==> config.mk <==
export PLATFORM = asap7
export DESIGN_NAME = clk_div_prog
export DESIGN_NICKNAME = d
export VERILOG_FILES = /design/src/rtl/clk_div_prog.sv
export SDC_FILE = /design/constraint.sdc
export NUM_CORES = 1
export LEC_CHECK = 0
export BUFFER_PORTS_ARGS = -buffer_cell BUFx2_ASAP7_75t_R
export CAP_MARGIN = 15
export CORE_ASPECT_RATIO = 1.4
export CORE_MARGIN = 2.5
export CORE_UTILIZATION = 50
export CORNER = TC
export DETAILED_ROUTE_END_ITERATION = 8
export PLACE_DENSITY = 0.72
export SYNTH_ARGS = -nofsm -noshare
export SYNTH_HDL_FRONTEND = slang
export SYNTH_SLANG_ARGS = --single-unit
==> constraint.sdc <==
# times in ps, capacitances in fF
create_clock -name clkin -period 430 [get_ports clkin]
set_input_delay 21.5 -clock clkin [delete_from_list [all_inputs] [get_ports clkin]]
set_output_delay 21.5 -clock clkin [all_outputs]
set_load 1 [all_outputs]
==> src/rtl/clk_div_prog.sv <==
// Programmable integer clock divider with a glitch-free divisor reload.
// A new divisor is held in a one-entry pending register and applied only at a period boundary.
module clk_div_prog #(
  parameter int CNT_W       = 8,
  parameter int DEFAULT_DIV = 2
) (
  input  logic             clkin,
  input  logic             rst,
  input  logic             en,
  input  logic [CNT_W-1:0] div_in,
  input  logic             div_valid,
  output logic             div_ready,
  output logic             div_err,
  output logic [CNT_W-1:0] div_cur,
  output logic             clkout,
  output logic             tick
);

  logic [CNT_W-1:0] cnt_q, cnt_d;
  logic [CNT_W-1:0] div_cur_q, div_cur_d;
  logic [CNT_W-1:0] pend_q, pend_d;
  logic             pend_vld_q, pend_vld_d;
  logic             clkout_q, clkout_d;
  logic             tick_q, tick_d;
  logic             div_err_q, div_err_d;
  logic             last;
  logic             xfer;

  assign last = (cnt_q == div_cur_q - CNT_W'(1));
  assign xfer = div_valid && !pend_vld_q;

  always_comb begin
    cnt_d      = cnt_q;
    div_cur_d  = div_cur_q;
    pend_d     = pend_q;
    pend_vld_d = pend_vld_q;
    clkout_d   = clkout_q;
    tick_d     = 1'b0;
    div_err_d  = 1'b0;

    if (en) begin
      cnt_d    = last ? '0 : cnt_q + CNT_W'(1);
      clkout_d = (cnt_q >= (div_cur_q >> 1));
      tick_d   = last;
      if (last && pend_vld_q) begin
        div_cur_d  = pend_q;
        cnt_d      = '0;
        pend_vld_d = 1'b0;
      end
    end else if (pend_vld_q) begin
      // While stopped there is no boundary to wait for, so restart cleanly at phase 0.
      div_cur_d  = pend_q;
      cnt_d      = '0;
      clkout_d   = 1'b0;
      pend_vld_d = 1'b0;
    end

    // Transfer only happens with pend_vld_q low, so it never collides with the apply above.
    if (xfer) begin
      if (div_in >= CNT_W'(2)) begin
        pend_d     = div_in;
        pend_vld_d = 1'b1;
      end else begin
        div_err_d = 1'b1;
      end
    end
  end

  always_ff @(posedge clkin or posedge rst) begin
    if (rst) begin
      cnt_q      <= '0;
      div_cur_q  <= CNT_W'(DEFAULT_DIV);
      pend_q     <= '0;
      pend_vld_q <= 1'b0;
      clkout_q   <= 1'b0;
      tick_q     <= 1'b0;
      div_err_q  <= 1'b0;
    end else begin
      cnt_q      <= cnt_d;
      div_cur_q  <= div_cur_d;
      pend_q     <= pend_d;
      pend_vld_q <= pend_vld_d;
      clkout_q   <= clkout_d;
      tick_q     <= tick_d;
      div_err_q  <= div_err_d;
    end
  end

  assign div_ready = !pend_vld_q;
  assign div_err   = div_err_q;
  assign div_cur   = div_cur_q;
  assign clkout    = clkout_q;
  assign tick      = tick_q;

endmodule

==> key figures <==
Timing
  • Hold slack final: 2.71 ps
  • Final max-slew violation count: 0
  • Number of hold violations in the final report: 0
  • Final worst-path cycle share: 79.6%
  • Headroom to the max-slew limit: 26.4%
  • Final Setup Violations: 0
  • Period minus WS final: 342 ps
  • Total Neg Setup Slack: 0 ps
  • Max Clock Freq: 2920 MHz
  • Slew at the pin closest to its max-slew limit: 236 ps
  • Worst setup skew after layout: 5.40 ps
  • RSZ-0062 raised after global routing: false

Synthesis
  • Post-synthesis area per instance: 0.152 sq um
  • Number of warning messages in the yosys log: 1
  • Post-synthesis sequential area ratio: 44.1%
  • Area share of the largest cell type after synthesis: 44.1%
  • Most frequently used cell type in the post-synthesis netlist: DFFASRHQNx1_ASAP7_75t_R
  • Fraction of the mapped netlist area in simple logic gates: 18.6%
  • FF+latch count, synth: 28
  • Post-synthesis compound-gate area fraction: 20.0%
  • Mapped Area: 24.1 sq um
  • Biggest area contributors in the synthesized netlist: DFFASRHQNx1_ASAP7_75t_R 44%, XNOR2x2_ASAP7_75t_R 6.0%, AND3x1_ASAP7_75t_R 4.4%
  • Post-synthesis share of cell area spent on xor and xnor gates: 10.0%
  • Adder-Cell Fraction of Synth Area: 0%
  • Post-synthesis async set-or-reset flop share: 100%
  • Dominant combinational cell family by area after synthesis: compound AO/OA/AOI/OAI gates
  • Post-Synthesis Cells: 158
  • Top cells by instance count after synthesis: 28 x DFFASRHQNx1_ASAP7_75t_R, 22 x INVx1_ASAP7_75t_R, 12 x AND3x1_ASAP7_75t_R
  • Leading register cell type out of synthesis: DFFASRHQNx1_ASAP7_75t_R
  • Post-synth top area cell: DFFASRHQNx1_ASAP7_75t_R
  • Count of cell types in the netlist: 34

Routing
  • Wire length reported by the detailed router: 462 um
  • Wirelength per Cell: 1.66 um
  • Number of vias in the routed layout: 1610
  • Drt pass-1 iters: 4
  • Routed Antenna Nets: 0
  • Vias per std cell: 5.77
  • Number of design rule violations left after detail routing: 0
  • Detailed Route Iter0 Violations: 37

Pwr
  • Areal power density over the cells: 8060 mW/mm^2
  • Flop pwr share: 45.2%
  • Combinational Power Share: 39.0%
  • Switching share of power: 37.1%
  • P_sw: 88.1 uW
  • Worst vdd ir: 3.42 mV
  • Relative contribution of the clock network to total power: 15.7%
  • Internal: 150 uW
  • Leak Pwr: 0.0192 uW

Run
  • Max_cap viols: 0

Critical path
  • Kind of start point of the critical path: register
  • Data required time of the worst path: 467 ps
  • Critical path startpoint: div_cur[1]$_DFFE_PP1P_
  • Endpoint kind of the worst setup timing path: register
  • CP cell instances: AND5x2 > AOI211x1 > OR4x1 > AO31x2 > NAND2x2 > OA21x2
  • Data arrival at the endpoint of the critical path: 380 ps
  • Largest fanout on the critical path: 13
  • Delay of the slowest cell on the worst path: 93 ps
  • Cell with the biggest individual delay on the critical path: DFFASRHQNx1_ASAP7_75t_R
  • Reg-to-reg startpoint: div_cur[1]$_DFFE_PP1P_
  • Class of the most critical setup path: reg2reg

Clocking
  • Clock transition time at the flip-flop clock pins of the worst setup and hold paths: 47 ps
  • Max clock buf depth: 2
  • Post-CTS Setup Bufs: 0
  • Latest clock arrival within the worst-skew pair: 51 ps
  • CTS resizes: 0
  • Number of H-tree branching levels: 1
  • CTS tree: built
  • TritonCTS buffer count: 3
  • Clock sink count: 28
  • Cell at the root of the clock tree: BUFx2_ASAP7_75t_R

GRT
  • Overall track demand over capacity in global routing: 3.96%
  • Gr ovfl total: 0
  • Vias in the first global route: 1605
  • First-pass GRT wire length: 765 um
  • Largest net degree at the start of global routing: 29

Final layout
  • Final antenna diode count: 0
  • Post-layout net count: 234
  • Synth-to-layout area growth: 22.6%
  • Area of all placed cells without fillers: 29.5 sq um
  • Share of final-layout standard cells stronger than drive strength 1: 39.8%

Floorplanning
  • Die extent in y: 13.2 um
  • DIE WIDTH: 10.9 um
  • Number of placed I/O pins: 24
  • Die footprint: 143 sq um
  • Standard-cell rows: 29
  • Standard cell core area: 45.2 sq um
  • Initial standard-cell utilization of the core: 53.2%

Hold path
  • Worst hold start: div_in[5]
  • Worst min path class: in2reg

Placement
  • Final GP Congestion: 0.511
  • Placed wire-length estimate: 364 um
  • Cell area after placement: 27.9 sq um
  • IO buf count: 23

Outcome
  • Run status: finished clean
[worst max-delay path: cells and delay by family, from the launching register on]
family / cells / cell delay (ps)
compound gates: 3 / 95
flops: 1 / 93
simple gates: 3 / 138
[layout by cell type, fill, tap and decap left out]
cell | synthesis | layout
AO31x2_ASAP7_75t_R | 1 | 1
NAND2x1_ASAP7_75t_R | 10 | 10
DFFASRHQNx1_ASAP7_75t_R | 28 | 28
NAND2x2_ASAP7_75t_R | 1 | 1
AND3x1_ASAP7_75t_R | 12 | 12
OA21x2_ASAP7_75t_R | 9 | 9
AND2x2_ASAP7_75t_R | 6 | 6
AND4x2_ASAP7_75t_R | 1 | 1
OA31x2_ASAP7_75t_R | 1 | 1
OR5x1_ASAP7_75t_R | 1 | 1
OA211x2_ASAP7_75t_R | 1 | 1
AO32x1_ASAP7_75t_R | 1 | 1
BUFx2_ASAP7_75t_R | 5 | 43
INVx1_ASAP7_75t_R | 22 | 22
XNOR2x2_ASAP7_75t_R | 9 | 9
AND5x2_ASAP7_75t_R | 1 | 1
AO21x1_ASAP7_75t_R | 3 | 3
XOR2x2_ASAP7_75t_R | 6 | 6
OR2x2_ASAP7_75t_R | 3 | 3
AND5x1_ASAP7_75t_R | 2 | 2
BUFx8_ASAP7_75t_R | 0 | 1
OAI22x1_ASAP7_75t_R | 1 | 1
TIEHIx1_ASAP7_75t_R | 1 | 28
AO222x2_ASAP7_75t_R | 2 | 2
OR3x1_ASAP7_75t_R | 2 | 2
OR4x1_ASAP7_75t_R | 3 | 3
AO22x1_ASAP7_75t_R | 2 | 2
AOI211x1_ASAP7_75t_R | 2 | 2
AOI21x1_ASAP7_75t_R | 9 | 9
NOR2x1_ASAP7_75t_R | 2 | 2
OAI21x1_ASAP7_75t_R | 3 | 3
AND4x1_ASAP7_75t_R | 2 | 2
OA22x2_ASAP7_75t_R | 3 | 3
[sequential cells by signal (all words and copies together), names as in the netlist]
signal      flops
clkout          1
pend_vld_q      1
div_cur         8
div_err         1
tick            1
cnt_q           8
pend_q          8
[final cells by class]
type	instances	area, sq um
fill	253	15.7
sequential	28	10.6
tap	58	1.69
tie	28	1.22
timing repair buffer	40	2.92
inverter	22	0.962
multi-input combinational	99	11.7
clock buffer	4	0.394
[timing repair]
| action | CTS | global route |
|---|---|---|
| endpoints found under the hold margin | 12 | 5 |
| setup endpoints to repair | 0 | 0 |
| hold buffers | 12 | 5 |
[per-stage QoR]
stage | power [uW] | util [%] | worst slack, ps | instances
after detailed placement | 201 | 61.6 | 97.0 | 258
after floorplan | 186 | - | 130 | 185
final | 238 | 65.2 | 87.6 | 279
after global placement | 199 | 61.6 | 103 | 258
after CTS | 238 | 64.4 | 87.5 | 274
after global routing | 247 | 65.2 | 76.0 | 279
[metal layers]
metal / vias up / wire length, um / GRT usage (%)
M7: - / 0 / 0
M6: 0 / 0 / 0
M5: 0 / 8 / 0.915
M4: 10 / 40 / 1.76
M3: 65 / 269 / 9.49
M2: 900 / 144 / 6.75
M1: 635 / - / -
[logic make-up (layout without fill, tap and decap cells)]
family                 count (synthesis)  after routing
AND/OR/NAND/NOR                       46             46
AO/OA/AOI/OAI                         38             38
buffers and inverters                 30             66
flip-flops                            28             28
XOR/XNOR                              15             15
other                                  1             28
[power by group through the flow]
stage	Sequential, uW	Clock [uW]	Combinational (uW)
2_1_floorplan	101	0	85.1
3_3_place_gp	109	0	89.3
3_5_place_dp	110	0	90.7
4_1_cts	108	37.4	92.8
5_1_grt	109	39.7	97.7
6_report	108	37.4	92.8
[worst paths after layout]
kind | cells after the start | to | slack (ps)
min in group asynchronous | 2 | cnt_q[6]$_DFFE_PP0P_ | 22
worst max-delay path | 6 | div_cur[6]$_DFFE_PP0P_ | 88
worst min register to register | 2 | pend_q[0]$_DFFE_PP0P_ | 67
worst max register to register | 6 | div_cur[6]$_DFFE_PP0P_ | 88
worst min-delay path | 3 | pend_q[5]$_DFFE_PP0P_ | 3
max in group asynchronous | 2 | div_cur[1]$_DFFE_PP1P_ | 316
No activity file was read; power rests on OpenSTA's default activity.
